--- src/rtl/narrow_word_packer_pkg.sv ---
// -----------------------------------------------------------------------------
// narrow_word_packer_pkg
//   Shared defaults for the narrow/wide FIFO pair and a constant function used
//   to size the piece counters.
//
//   DEF_NARROW : width of one piece popped from the upstream FIFO
//   DEF_RATIO  : pieces per assembled word
//   clog2()    : ceil(log2(value)), usable in parameter context
// -----------------------------------------------------------------------------
package narrow_word_packer_pkg;

  localparam int unsigned DEF_NARROW = 4;
  localparam int unsigned DEF_RATIO  = 2;

  function automatic int unsigned clog2(input int unsigned value);
    int unsigned width;
    width = 0;
    for (int unsigned i = 0; i < 32; i++) begin
      if ((64'd1 << i) < 64'(value)) width = i + 1;
    end
    return width;
  endfunction

endpackage

--- src/rtl/narrow_word_packer_if.sv ---
// -----------------------------------------------------------------------------
// narrow_word_packer_if
//   valid/ready word stream leaving the packer.
//
//   out_valid : out_data holds a complete word         (master -> slave)
//   out_ready : slave takes the word at valid && ready (slave  -> master)
//   out_data  : assembled word, piece 0 in the LSBs    (master -> slave)
// -----------------------------------------------------------------------------
interface narrow_word_packer_if
  import narrow_word_packer_pkg::*;
#(
  parameter int unsigned WIDE = DEF_NARROW * DEF_RATIO
) ();

  logic            out_valid;
  logic            out_ready;
  logic [WIDE-1:0] out_data;

  modport master (output out_valid, output out_data, input  out_ready);
  modport slave  (input  out_valid, input  out_data, output out_ready);

endinterface

--- src/rtl/narrow_word_packer_out_buf.sv ---
// -----------------------------------------------------------------------------
// packer_out_buf
//   Two-entry WIDE-bit FIFO presenting its head on a valid/ready stream.
//   A write and a read on the same edge are both honoured. The writer must
//   never write while the buffer holds two words.
//
//   clk, rst    : clock, asynchronous active-high reset
//   i_wr_en     : write i_wr_data at this edge
//   i_wr_data   : word to store
//   i_rd_ready  : consumer takes the head at this edge if o_valid
//   o_valid     : at least one word stored
//   o_data      : head word (stable until it is read)
//   o_count     : number of stored words, 0..2
// -----------------------------------------------------------------------------
module packer_out_buf
  import narrow_word_packer_pkg::*;
#(
  parameter int unsigned WIDE = DEF_NARROW * DEF_RATIO
) (
  input  logic            clk,
  input  logic            rst,
  input  logic            i_wr_en,
  input  logic [WIDE-1:0] i_wr_data,
  input  logic            i_rd_ready,
  output logic            o_valid,
  output logic [WIDE-1:0] o_data,
  output logic [1:0]      o_count
);

  logic [WIDE-1:0] r_mem [2];
  logic            r_wr_ptr;
  logic            r_rd_ptr;
  logic [1:0]      r_count;

  logic            w_rd_fire;

  assign o_valid   = (r_count != 2'd0);
  assign o_data    = r_mem[r_rd_ptr];
  assign o_count   = r_count;
  assign w_rd_fire = o_valid && i_rd_ready;

  always_ff @(posedge clk or posedge rst) begin
    if (rst) begin
      // NOTE: the storage is reset as well, so out_data reads 0 after reset
      // instead of whatever a previous run left behind.
      r_mem[0] <= '0;
      r_mem[1] <= '0;
      r_wr_ptr <= 1'b0;
      r_rd_ptr <= 1'b0;
      r_count  <= 2'd0;
    end else begin
      if (i_wr_en) begin
        r_mem[r_wr_ptr] <= i_wr_data;
        r_wr_ptr        <= ~r_wr_ptr;
      end
      if (w_rd_fire) begin
        r_rd_ptr <= ~r_rd_ptr;
      end
      case ({i_wr_en, w_rd_fire})
        2'b10:   r_count <= r_count + 2'd1;
        2'b01:   r_count <= r_count - 2'd1;
        default: r_count <= r_count;
      endcase
    end
  end

endmodule

--- src/rtl/narrow_word_packer.sv ---
// -----------------------------------------------------------------------------
// narrow_word_packer
//   Pops NARROW-bit pieces from an upstream FIFO and reassembles them
//   LSB-first into WIDE-bit words (WIDE = NARROW*RATIO), presented through a
//   two-entry valid/ready buffer. A pop is only issued when the piece it
//   returns is guaranteed a place, so nothing is lost under backpressure.
//
//   clk, rst      : clock, asynchronous active-high reset
//   i_fifo_empty  : upstream FIFO has no piece
//   o_fifo_pop    : pop request; the piece arrives on i_fifo_q one cycle later
//   i_fifo_q      : piece returned for the pop sampled at the previous edge
//   out_if        : word stream (out_valid / out_ready / out_data)
//   o_busy        : a partial word, an in-flight pop or a buffered word exists
// -----------------------------------------------------------------------------
module narrow_word_packer
  import narrow_word_packer_pkg::*;
#(
  parameter int unsigned NARROW = DEF_NARROW,
  parameter int unsigned RATIO  = DEF_RATIO
) (
  input  logic                 clk,
  input  logic                 rst,
  input  logic                 i_fifo_empty,
  output logic                 o_fifo_pop,
  input  logic [NARROW-1:0]    i_fifo_q,
  narrow_word_packer_if.master out_if,
  output logic                 o_busy
);

  localparam int unsigned      WIDE  = NARROW * RATIO;
  localparam int unsigned      CNT_W = clog2(RATIO);
  localparam logic [CNT_W-1:0] LAST  = CNT_W'(RATIO - 1);

  logic [CNT_W-1:0]             r_issue_cnt;  // pops issued, modulo RATIO
  logic [CNT_W-1:0]             r_cap_cnt;    // pieces captured, modulo RATIO
  logic                         r_pend;       // a popped piece arrives this cycle
  logic [RATIO-1:0][NARROW-1:0] r_acc;

  logic [RATIO-1:0][NARROW-1:0] w_word;
  logic                         w_final_in_flight;
  logic [1:0]                   w_count;
  logic [1:0]                   w_reserved;

  // The arriving piece completes a word exactly when it lands in the last
  // slot; that same condition is the buffer write.
  assign w_final_in_flight = r_pend && (r_cap_cnt == LAST);

  // Buffer slots already spoken for: stored words plus a completing word whose
  // last piece is still on its way. Only the pop of a final piece needs a free
  // slot; earlier pieces always fit in the accumulator.
  assign w_reserved = w_count + {1'b0, w_final_in_flight};
  assign o_fifo_pop = !rst && !i_fifo_empty &&
                      ((r_issue_cnt != LAST) || (w_reserved < 2'd2));

  // The final piece bypasses the accumulator and goes straight into the buffer.
  always_comb begin
    // NOTE: every output gets a full default before the override, so no
    // path leaves a bit unassigned and no latch is inferred.
    w_word          = r_acc;
    w_word[RATIO-1] = i_fifo_q;
  end

  always_ff @(posedge clk or posedge rst) begin
    if (rst) begin
      r_issue_cnt <= '0;
      r_cap_cnt   <= '0;
      r_pend      <= 1'b0;
      r_acc       <= '0;
    end else begin
      // NOTE: non-blocking updates, so every register here reads the values
      // from before this edge regardless of statement order.
      r_pend <= o_fifo_pop;
      if (o_fifo_pop) begin
        r_issue_cnt <= (r_issue_cnt == LAST) ? '0 : r_issue_cnt + CNT_W'(1);
      end
      if (r_pend) begin
        r_acc[r_cap_cnt] <= i_fifo_q;
        r_cap_cnt        <= (r_cap_cnt == LAST) ? '0 : r_cap_cnt + CNT_W'(1);
      end
    end
  end

  packer_out_buf #(.WIDE(WIDE)) u_out_buf (
    .clk        (clk),
    .rst        (rst),
    .i_wr_en    (w_final_in_flight),
    .i_wr_data  (w_word),
    .i_rd_ready (out_if.out_ready),
    .o_valid    (out_if.out_valid),
    .o_data     (out_if.out_data),
    .o_count    (w_count)
  );

  assign o_busy = (r_cap_cnt != '0) || (r_issue_cnt != r_cap_cnt) ||
                  r_pend || (w_count != 2'd0);

endmodule

--- src/flat_wrapper.sv ---
// flat-port wrapper written by rule: the top's interface ports become plain ports
module narrow_word_packer_flat import narrow_word_packer_pkg::*;
#(
  parameter int unsigned NARROW = DEF_NARROW,
  parameter int unsigned RATIO  = DEF_RATIO
)
  (clk, rst, i_fifo_empty, o_fifo_pop, i_fifo_q, o_busy, out_if_out_valid, out_if_out_data, out_if_out_ready);
  narrow_word_packer_if #(.WIDE(8)) out_if_i ();
  input  logic clk;
  input  logic rst;
  input  logic i_fifo_empty;
  output logic o_fifo_pop;
  input  logic [NARROW-1:0] i_fifo_q;
  output logic o_busy;
  output wire logic [$bits(out_if_i.out_valid)-1:0] out_if_out_valid;
  output wire logic [$bits(out_if_i.out_data)-1:0] out_if_out_data;
  input wire logic [$bits(out_if_i.out_ready)-1:0] out_if_out_ready;
  assign out_if_out_valid = out_if_i.out_valid;
  assign out_if_out_data = out_if_i.out_data;
  assign out_if_i.out_ready = out_if_out_ready;
  narrow_word_packer #(.NARROW(NARROW), .RATIO(RATIO)) u_core (.clk(clk), .rst(rst), .i_fifo_empty(i_fifo_empty), .o_fifo_pop(o_fifo_pop), .i_fifo_q(i_fifo_q), .out_if(out_if_i), .o_busy(o_busy));
endmodule
--- config.mk ---
export PLATFORM = ihp-sg13g2
export DESIGN_NAME = narrow_word_packer_flat
export DESIGN_NICKNAME = d
export VERILOG_FILES = /design/src/rtl/narrow_word_packer_pkg.sv /design/src/rtl/narrow_word_packer_if.sv /design/src/rtl/narrow_word_packer_out_buf.sv /design/src/rtl/narrow_word_packer.sv /design/src/flat_wrapper.sv
export SDC_FILE = /design/constraint.sdc
export NUM_CORES = 1
export LEC_CHECK = 0
export BUFFER_PORTS_ARGS = -buffer_cell sg13g2_buf_2
export CAP_MARGIN = 20
export CORE_MARGIN = 17
export CORE_UTILIZATION = 35
export DETAILED_ROUTE_END_ITERATION = 16
export SYNTH_ARGS = -nofsm -noshare
export SYNTH_HDL_FRONTEND = slang
export SYNTH_SLANG_ARGS = --single-unit
--- constraint.sdc ---
create_clock -name clk -period 2.2 [get_ports clk]
set_input_delay 0.22 -clock clk [delete_from_list [all_inputs] [get_ports clk]]
set_output_delay 0.22 -clock clk [all_outputs]
set_load 0.03 [all_outputs]
==> impl_metrics.yaml, run 1 <==
pwr:
  leakage_nw: 230
  peakVddDrop_mv: 2.11
  power_density_nw_per_um2: 737
yosys:
  synth_area_sq_um: 2170
  syn_nets: 94
  synth_cell_types: 19
  ys_warn_count: 1
  synthCells: 86
  synth_largest_area_cell: "dfrbpq_1"
  seq_area_frac_synth: 0.610
  synth_top_area_frac: 0.610
  ys_ff_latch: 27
  synth_area_per_cell_sq_um: 25.2
  ys_top_cells_by_area: "dfrbpq_1, mux2_1, xnor2_1"
final_layout:
  drive_above_1_share: 0.254
  fin_util: 0.413
  final_nets: 123
  final_cell_mix: "mux2_1, dfrbpq_1, buf_2"
  postLayoutCellArea_sq_um: 2440
  instances_no_fill: 114
  num_antenna_cells: 0
  layout_commonest_cell: "mux2_1"
  area_growth_pct: 12.5
placement:
  place_hpwl_mm: 2.41
  io_buffer_count: 18
  dp.cells: 108
  place_area_sq_um: 2360
  place_congestion: 0.484
grt:
  grt.busiest_layer: "Metal2"
  gr-usage-metal3: 0.0688
  grtUsagemetal4: 0
  overflow: 0
  grt_start_max_net_pins: 9
  antenna_found_initial: 0
  use_metal2: 0.0841
  grt_pass1_vias: 823
  grt_pass1_wl_mm: 5.18
  groute.usage.overall: 0.0379
routing:
  wl_per_cell_um: 27.2
  num_vias: 689
  post-route-drc-count: 0
  drt_iter0_drc: 20
  drtPass1Iterations: 4
  viasPerCell: 6.04
  antenna_left: 0
  routed_wl_mm: 3.10
sta:
  fmax_mhz: 835
  fin_crit_ns: 1.20
  min_period_over_period: 0.544
  rsz0062_at_grt: "no"
  skew_ns: 0.00335
  slew_headroom: 0.898
  hold_ws_ns: 0.221
  setup_violations: 0
  hold_viol: 0
  worst_pin_slew_ns: 0.256
  drv_fanout: 0
  finalSetupTns_ns: 0
  drv_slew: 0
floorplanning:
  n_tap_cell: 0
  io_pins: 19
  core_sq_um: 5910
  rows: 20
  dieArea_sq_um: 12700
  start_util: 0.367
  die-height_um: 113
  dieWidth_um: 113
clock_network:
  cts_setup_buffers: 0
  htree_levels: 2
  cts_resized: 0
  hold_buffers: 0
  clockRootBuffer: "buf_4"
  cts.sinks: 27
  cts.reportedPaths.clkPinSlew_ns: 0.05
  worstSkewPairLatency_ns: 0.19
  numCtsBuffers: 5
  cts_tree: "done"
  cts_max_path_buffers: 2
worst_setup_path:
  cp.required_ns: 1.98
  cp_data_arrival_time_ns: 0.98
  worstSetupStartpointType: "register"
  crit_fanout: 7
  critPathCaptureType: "output port"
  critPathKind: "reg -> out"
outcome:
  status: "finished clean"
job:
  drv_cap: 0
min_path:
  min_path_type: "in -> reg"
[sequential cells by signal, summed over array words and instances, names as in the netlist]
register and cells:
u_core.r_pend 1, u_core.u_out_buf.r_rd_ptr 1, u_core.r_cap_cnt 1, u_core.u_out_buf.r_wr_ptr 1
u_core.u_out_buf.o_count 2, u_core.r_acc 4, u_core.u_out_buf.r_mem 16, u_core.r_issue_cnt 1
[worst max-delay path: stages (launching register included)]
cell and delay [ns]:
dfrbpq_1 0.27, and3_1 0.19, xnor2_1 0.11, a21oi_1 0.09
buf_2 0.12
[per-layer routing]
layer / vias to the layer above / wire [um]
Metal1: 377 / -
Metal2: 312 / 1620
Metal3: 0 / 1480
Metal4: 0 / 0
Metal5: - / 0
[logic make-up after synthesis]
family	Yosys count	share of synthesized area
buffers and inverters	4	0.0109
flip-flops	27	0.610
AND/OR/NAND/NOR	15	0.0719
XOR/XNOR	7	0.0468
multiplexers	29	0.242
AO/OA/AOI/OAI	4	0.0184
[where the power goes]
group / total (mW) / internal, mW / switching [mW]
Combinational: 0.538 / 0.286 / 0.251
Sequential: 1.08 / 0.978 / 0.0998
Clock: 0.184 / 0.0854 / 0.0980
[final cells by class]
type                    instances  area [sq um]
flip-flops and latches         27          1320
clock inverters                 1          5.44
repair buffers                 23           200
fillers                       363          3470
multi-input cells              55           824
inverters                       3          16.3
clock buffers                   5          72.6
[cell usage after synthesis]
| master | n |
|---|---|
| mux2_1 | 29 |
| dfrbpq_1 | 27 |
| xnor2_1 | 6 |
| a21oi_1 | 3 |
| inv_1 | 3 |
| and2_1 | 2 |
| nand2_2 | 2 |
| nor2_1 | 2 |
| or2_1 | 2 |
| a21o_1 | 1 |
| and2_2 | 1 |
| and3_1 | 1 |
| buf_1 | 1 |
| nand2_1 | 1 |
| nand3b_1 | 1 |
| nor2_2 | 1 |
| nor2b_2 | 1 |
| or4_2 | 1 |
| xor2_1 | 1 |
[through the flow]
stage / setup slack, ns / power [mW]
floorplan: 1.28 / 1.47
finish: 1.00 / 1.80
global route: 0.909 / 1.90
global placement: 1.20 / 1.62
CTS: 0.987 / 1.82
detailed placement: 1.18 / 1.64
[path summary, 6_finish.rpt]
path                                           start                    endpoint  slack (ns)  depth (start not counted)
max in group asynchronous                        rst   u_core.u_out_buf.r_mem[8]        1.40                          4
min in group asynchronous                        rst          u_core.r_issue_cnt        0.35                          2
hold reg to reg            u_core.u_out_buf.r_rd_ptr   u_core.u_out_buf.r_rd_ptr        0.31                          1
hold / removal                          i_fifo_empty               u_core.r_pend        0.22                          3
setup reg to reg                    u_core.r_cap_cnt  u_core.u_out_buf.r_mem[12]        1.26                          3
setup / recovery                    u_core.r_cap_cnt                  o_fifo_pop        1.00                          4
(Power assumes the default switching activity.)
==> inputs of run 2 (changes only) <==
==> constraint.sdc (replaced) <==
create_clock -name clk -period 1.22 [get_ports clk]
set_input_delay 0.122 -clock clk [delete_from_list [all_inputs] [get_ports clk]]
set_output_delay 0.122 -clock clk [all_outputs]
set_load 0.03 [all_outputs]
==> run 2 against run 1 <==
  * Critical path depth unchanged
  * Final cell count unchanged
  * Count of clock-buffer cells in the layout unchanged
  * Setup slack worse by 0.87 ns
  * Sequential share of layout area down 0.16 points
  * Combinational power up 79%
  * Critical endpoint unchanged
  * Largest cell class unchanged
==> impl_metrics.yaml, run 2 (synthesis results as in run 1) <==
worst_setup_path:
  slowest_stage: "dfrbpq_1"
  rrSetupSlack_ns: 0.31
  crit_fanout: 7
  cpPeakStageDelay_ns: 0.27
  cp_data_arrival_time_ns: 0.96
  critPathTopFamily: "flip-flops"
  worstSetupStartpointType: "register"
  cp.required_ns: 1.10
  critPathCaptureType: "output port"
  cp.buffers_inverters: 1
  reg2reg_from: "u_core.r_cap_cnt"
  r2r_cells: 3
  critPathKind: "reg -> out"
  crit_chain: "and3_1 > xnor2_1 > a21oi_1 > buf_2"
  rr_endpoint: "u_core.u_out_buf.r_mem[13]"
min_path:
  holdPathStages: 3
  min_path_type: "in -> reg"
  min_from: "i_fifo_empty"
  min_to: "u_core.r_pend"
sta:
  drv_fanout: 0
  setup_violations: 0
  drv_slew: 0
  hold_viol: 0
  hold_ws_ns: 0.117
  fin_crit_ns: 1.08
  worst_pin_slew_ns: 0.237
  rsz0062_at_grt: "no"
  skew_ns: 0.00250
  slew_headroom: 0.905
  min_period_over_period: 0.887
  fmax_mhz: 924
  finalSetupTns_ns: 0
grt:
  antenna_found_initial: 0
  overflow: 0
  grt_start_max_net_pins: 9
  groute.usage.overall: 0.0353
  grt_pass1_vias: 755
  grt_pass1_wl_mm: 4.72
floorplanning:
  io_pins: 19
  dieArea_sq_um: 12700
  start_util: 0.367
  core_sq_um: 5910
  die-height_um: 113
  dieWidth_um: 113
  rows: 20
  n_tap_cell: 0
final_layout:
  area_growth_pct: 12.8
  instances_no_fill: 114
  final_nets: 123
  num_antenna_cells: 0
  layout_commonest_cell: "mux2_1"
  final_cell_mix: "mux2_1, dfrbpq_1, buf_2"
  top_register: "u_core.u_out_buf.r_mem"
  postLayoutCellArea_sq_um: 2450
  drive_above_1_share: 0.263
  largest_register_ffs: 16
pwr:
  power.switching_mw: 0.806
  finalPower_mw: 3.25
  peakVddDrop_mv: 5.50
  p_int_mw: 2.44
  switching_share: 0.248
  seqPwrFrac: 0.602
  power_frac_clock: 0.102
  leakage_nw: 228
  power_density_nw_per_um2: 1330
  combPwrFrac: 0.296
clock_network:
  numCtsBuffers: 5
  hold_buffers: 0
  cts_resized: 0
  clockRootBuffer: "buf_4"
  htree_levels: 2
  cts.reportedPaths.clkPinSlew_ns: 0.05
  cts_tree: "done"
  cts.sinks: 27
  worstSkewPairLatency_ns: 0.19
  cts_setup_buffers: 0
  cts_max_path_buffers: 2
routing:
  drtPass1Iterations: 4
  post-route-drc-count: 0
  viasPerCell: 5.89
  num_vias: 671
  drt_iter0_drc: 11
  wl_per_cell_um: 26.0
  routed_wl_mm: 2.96
  antenna_left: 0
job:
  drv_cap: 0
placement:
  io_buffer_count: 18
  place_congestion: 0.483
  place_area_sq_um: 2370
  dp.cells: 108
  place_hpwl_mm: 2.29
outcome:
  status: "finished clean"
## run 2: changes by cell type in the layout (fill, tap and decap cells not counted)
cell   change
buf_1      -1
buf_4      +1
## run 2: how the worst max path moves through the flow
stage / from / endpoint / depth (start not counted)
global route: u_core.r_cap_cnt / o_fifo_pop / 4
floorplan: u_core.r_cap_cnt / u_core.r_pend / 3
finish: u_core.r_cap_cnt / o_fifo_pop / 4
global placement: u_core.r_cap_cnt / u_core.u_out_buf.r_mem[7] / 3
detailed placement: u_core.r_cap_cnt / u_core.u_out_buf.r_mem[13] / 3
CTS: u_core.r_cap_cnt / o_fifo_pop / 4
## run 2: power by group through the flow
stage	sequential, mW	combinational [mW]	clock, mW
floorplan	1.90	0.752	0
global placement	1.98	0.969	0
detailed placement	1.98	0.976	0
CTS	1.97	0.981	0.344
global route	2.00	1.04	0.378
finish	1.96	0.961	0.331
## run 2: per-layer routing
| layer | vias to the layer above | wire length [um] | GRT usage |
|---|---|---|---|
| Metal4 | 0 | 0 | 0 |
| Metal1 | 380 | - | - |
| Metal3 | 0 | 1440 | 0.0630 |
| Metal2 | 291 | 1530 | 0.0799 |
| Metal5 | - | 0 | 0 |
## run 2: stage by stage
| step | worst slack (ns) | utilization |
|---|---|---|
| 2_1_floorplan | 0.317 | - |
| 3_3_place_gp | 0.338 | 0.401 |
| 3_5_place_dp | 0.317 | 0.401 |
| 4_1_cts | 0.135 | 0.414 |
| 5_1_grt | 0.0734 | 0.414 |
| 6_report | 0.137 | 0.414 |
## run 2: layout make-up
type	instances	area [sq um]
Sequential cell	27	1320
Inverter	3	16.3
Multi-Input combinational cell	55	824
Clock inverter	1	5.44
Clock buffer	5	72.6
Timing Repair Buffer	23	207
Fill cell	365	3470
## run 2: tightest hold or removal path, stage by stage
cell and delay (ns):
buf_2 0.06, or2_1 0.07, a21oi_1 0.04
==> inputs of run 3 (changes only) <==
--- a/config.mk
+++ b/config.mk
@@ -5,11 +5,11 @@
 export SDC_FILE = /design/constraint.sdc
 export NUM_CORES = 1
 export LEC_CHECK = 0
-export BUFFER_PORTS_ARGS = -buffer_cell sg13g2_buf_2
 export CAP_MARGIN = 20
 export CORE_MARGIN = 17
 export CORE_UTILIZATION = 35
 export DETAILED_ROUTE_END_ITERATION = 16
+export DONT_BUFFER_PORTS = 1
 export SYNTH_ARGS = -nofsm -noshare
 export SYNTH_HDL_FRONTEND = slang
 export SYNTH_SLANG_ARGS = --single-unit
==> run 3 against run 2 <==
  * Non-clock buffer count shrank 15
  * Via count is 5.4% lower
  * Final area fell by 6.0%
  * Flip-flop and latch count unchanged
  * Register-to-register slack barely moved
  * Sequential power about the same
  * Count of clock-buffer cells in the layout did not move
  * Global-route usage rose by 0.074 points
  * Worst hold slack lost 0.067 ns
  * Largest cell class unchanged
  * Largest power group unchanged
==> impl_metrics.yaml, run 3 (synthesis results as in run 1) <==
grt:
  overflow: 0
  grt_pass1_wl_mm: 4.85
  grt.busiest_layer: "Metal2"
  groute.usage.overall: 0.0360
  grt_pass1_vias: 722
  grt_start_max_net_pins: 9
  gr-usage-metal3: 0.0619
  grtUsagemetal4: 0
  antenna_found_initial: 0
  use_metal2: 0.0849
sta:
  rsz0062_at_grt: "no"
  setup_violations: 0
  fin_crit_ns: 1.12
  skew_ns: 0.000956
  finalSetupTns_ns: 0
  slew_headroom: 0.906
  worst_pin_slew_ns: 0.237
  drv_slew: 0
  fmax_mhz: 895
  hold_viol: 0
  drv_fanout: 0
  min_period_over_period: 0.916
clock_network:
  cts_max_path_buffers: 2
  cts.sinks: 27
  hold_buffers: 0
  worstSkewPairLatency_ns: 0.19
  cts.reportedPaths.clkPinSlew_ns: 0.05
  cts_resized: 0
  cts_setup_buffers: 0
  clockRootBuffer: "buf_4"
  numCtsBuffers: 5
  htree_levels: 2
  cts_tree: "done"
placement:
  place_hpwl_mm: 2.30
  io_buffer_count: 0
  place_area_sq_um: 2220
  place_congestion: 0.482
  dp.cells: 93
final_layout:
  postLayoutCellArea_sq_um: 2300
  final_nets: 108
  fin_util: 0.389
  num_antenna_cells: 0
  final-seq-area_sq_um: 1320
  fillers: 363
  final_cell_mix: "mux2_1, dfrbpq_1, buf_1"
  area_growth_pct: 6.02
  multiInputGateArea_sq_um: 824
  layout_commonest_cell: "mux2_1"
  instances_no_fill: 99
  top_register: "u_core.u_out_buf.r_mem"
  largest_register_ffs: 16
  drive_above_1_share: 0.121
pwr:
  leakage_nw: 238
  peakVddDrop_mv: 5.19
  power_density_nw_per_um2: 1350
  finalPower_mw: 3.11
min_path:
  holdPathStages: 2
  min_path_type: "in -> reg"
job:
  drv_cap: 0
routing:
  drt_iter0_drc: 27
  wl_per_cell_um: 30.6
  drtPass1Iterations: 4
  viasPerCell: 6.41
  post-route-drc-count: 0
  antenna_left: 0
  num_vias: 635
  routed_wl_mm: 3.03
floorplanning:
  n_tap_cell: 0
  dieArea_sq_um: 12700
  core_sq_um: 5910
  die-height_um: 113
  start_util: 0.367
  io_pins: 19
  dieWidth_um: 113
  rows: 20
worst_setup_path:
  cp.required_ns: 1.10
  cp_data_arrival_time_ns: 1.00
  r2r_cells: 3
  critPathKind: "reg -> out"
  worstSetupStartpointType: "register"
  crit_fanout: 7
  crit_cells: 4
  critPathTopFamily: "flip-flops"
  cpPeakStageDelay_ns: 0.27
  cp.buffers_inverters: 1
  critPathCaptureType: "output port"
  slowest_stage: "dfrbpq_1"
  crit_chain: "and3_1 > xnor2_1 > a21oi_1 > buf_1"
outcome:
  status: "finished clean"
[run 3: layout make-up]
cell class                 count  share of cell area
timing repair buffer           8              0.0260
multi-input combinational     55               0.358
clock buffer                   5              0.0315
sequential                    27               0.575
inverter                       3             0.00710
clock inverter                 1             0.00237
[run 3: stage by stage]
stage	setup WS [ns]	hold WS, ns
after CTS	0.0779	0.0431
after global routing	0.0196	0.0411
after global placement	0.343	0.244
final	0.103	0.0504
after floorplan	0.317	0.251
after detailed placement	0.305	0.251
[run 3: final timing paths]
path                                             from                    endpoint  slack, ns
min reg2reg                u_core.u_out_buf.r_mem[14]  u_core.u_out_buf.r_mem[14]       0.32
max reg2reg                          u_core.r_cap_cnt  u_core.u_out_buf.r_mem[13]       0.30
min in group asynchronous                         rst   u_core.u_out_buf.r_mem[5]       0.20
max                                  u_core.r_cap_cnt                  o_fifo_pop       0.10
max in group asynchronous                         rst   u_core.u_out_buf.r_mem[0]       0.73
min                                      i_fifo_empty               u_core.r_pend       0.05
[run 3: power by group]
part,switching [mW],total [mW],internal [mW]
Combinational,0.412,0.821,0.409
Clock,0.177,0.332,0.154
Sequential,0.190,1.95,1.76
[run 3: per-layer routing]
metal   wire length, um  vias to the layer above  part of all wire
Metal1                -                      349                 -
Metal2             1570                      281              0.52
Metal3             1440                        5              0.47
Metal4               19                        0            0.0063
Metal5                0                        -                 0
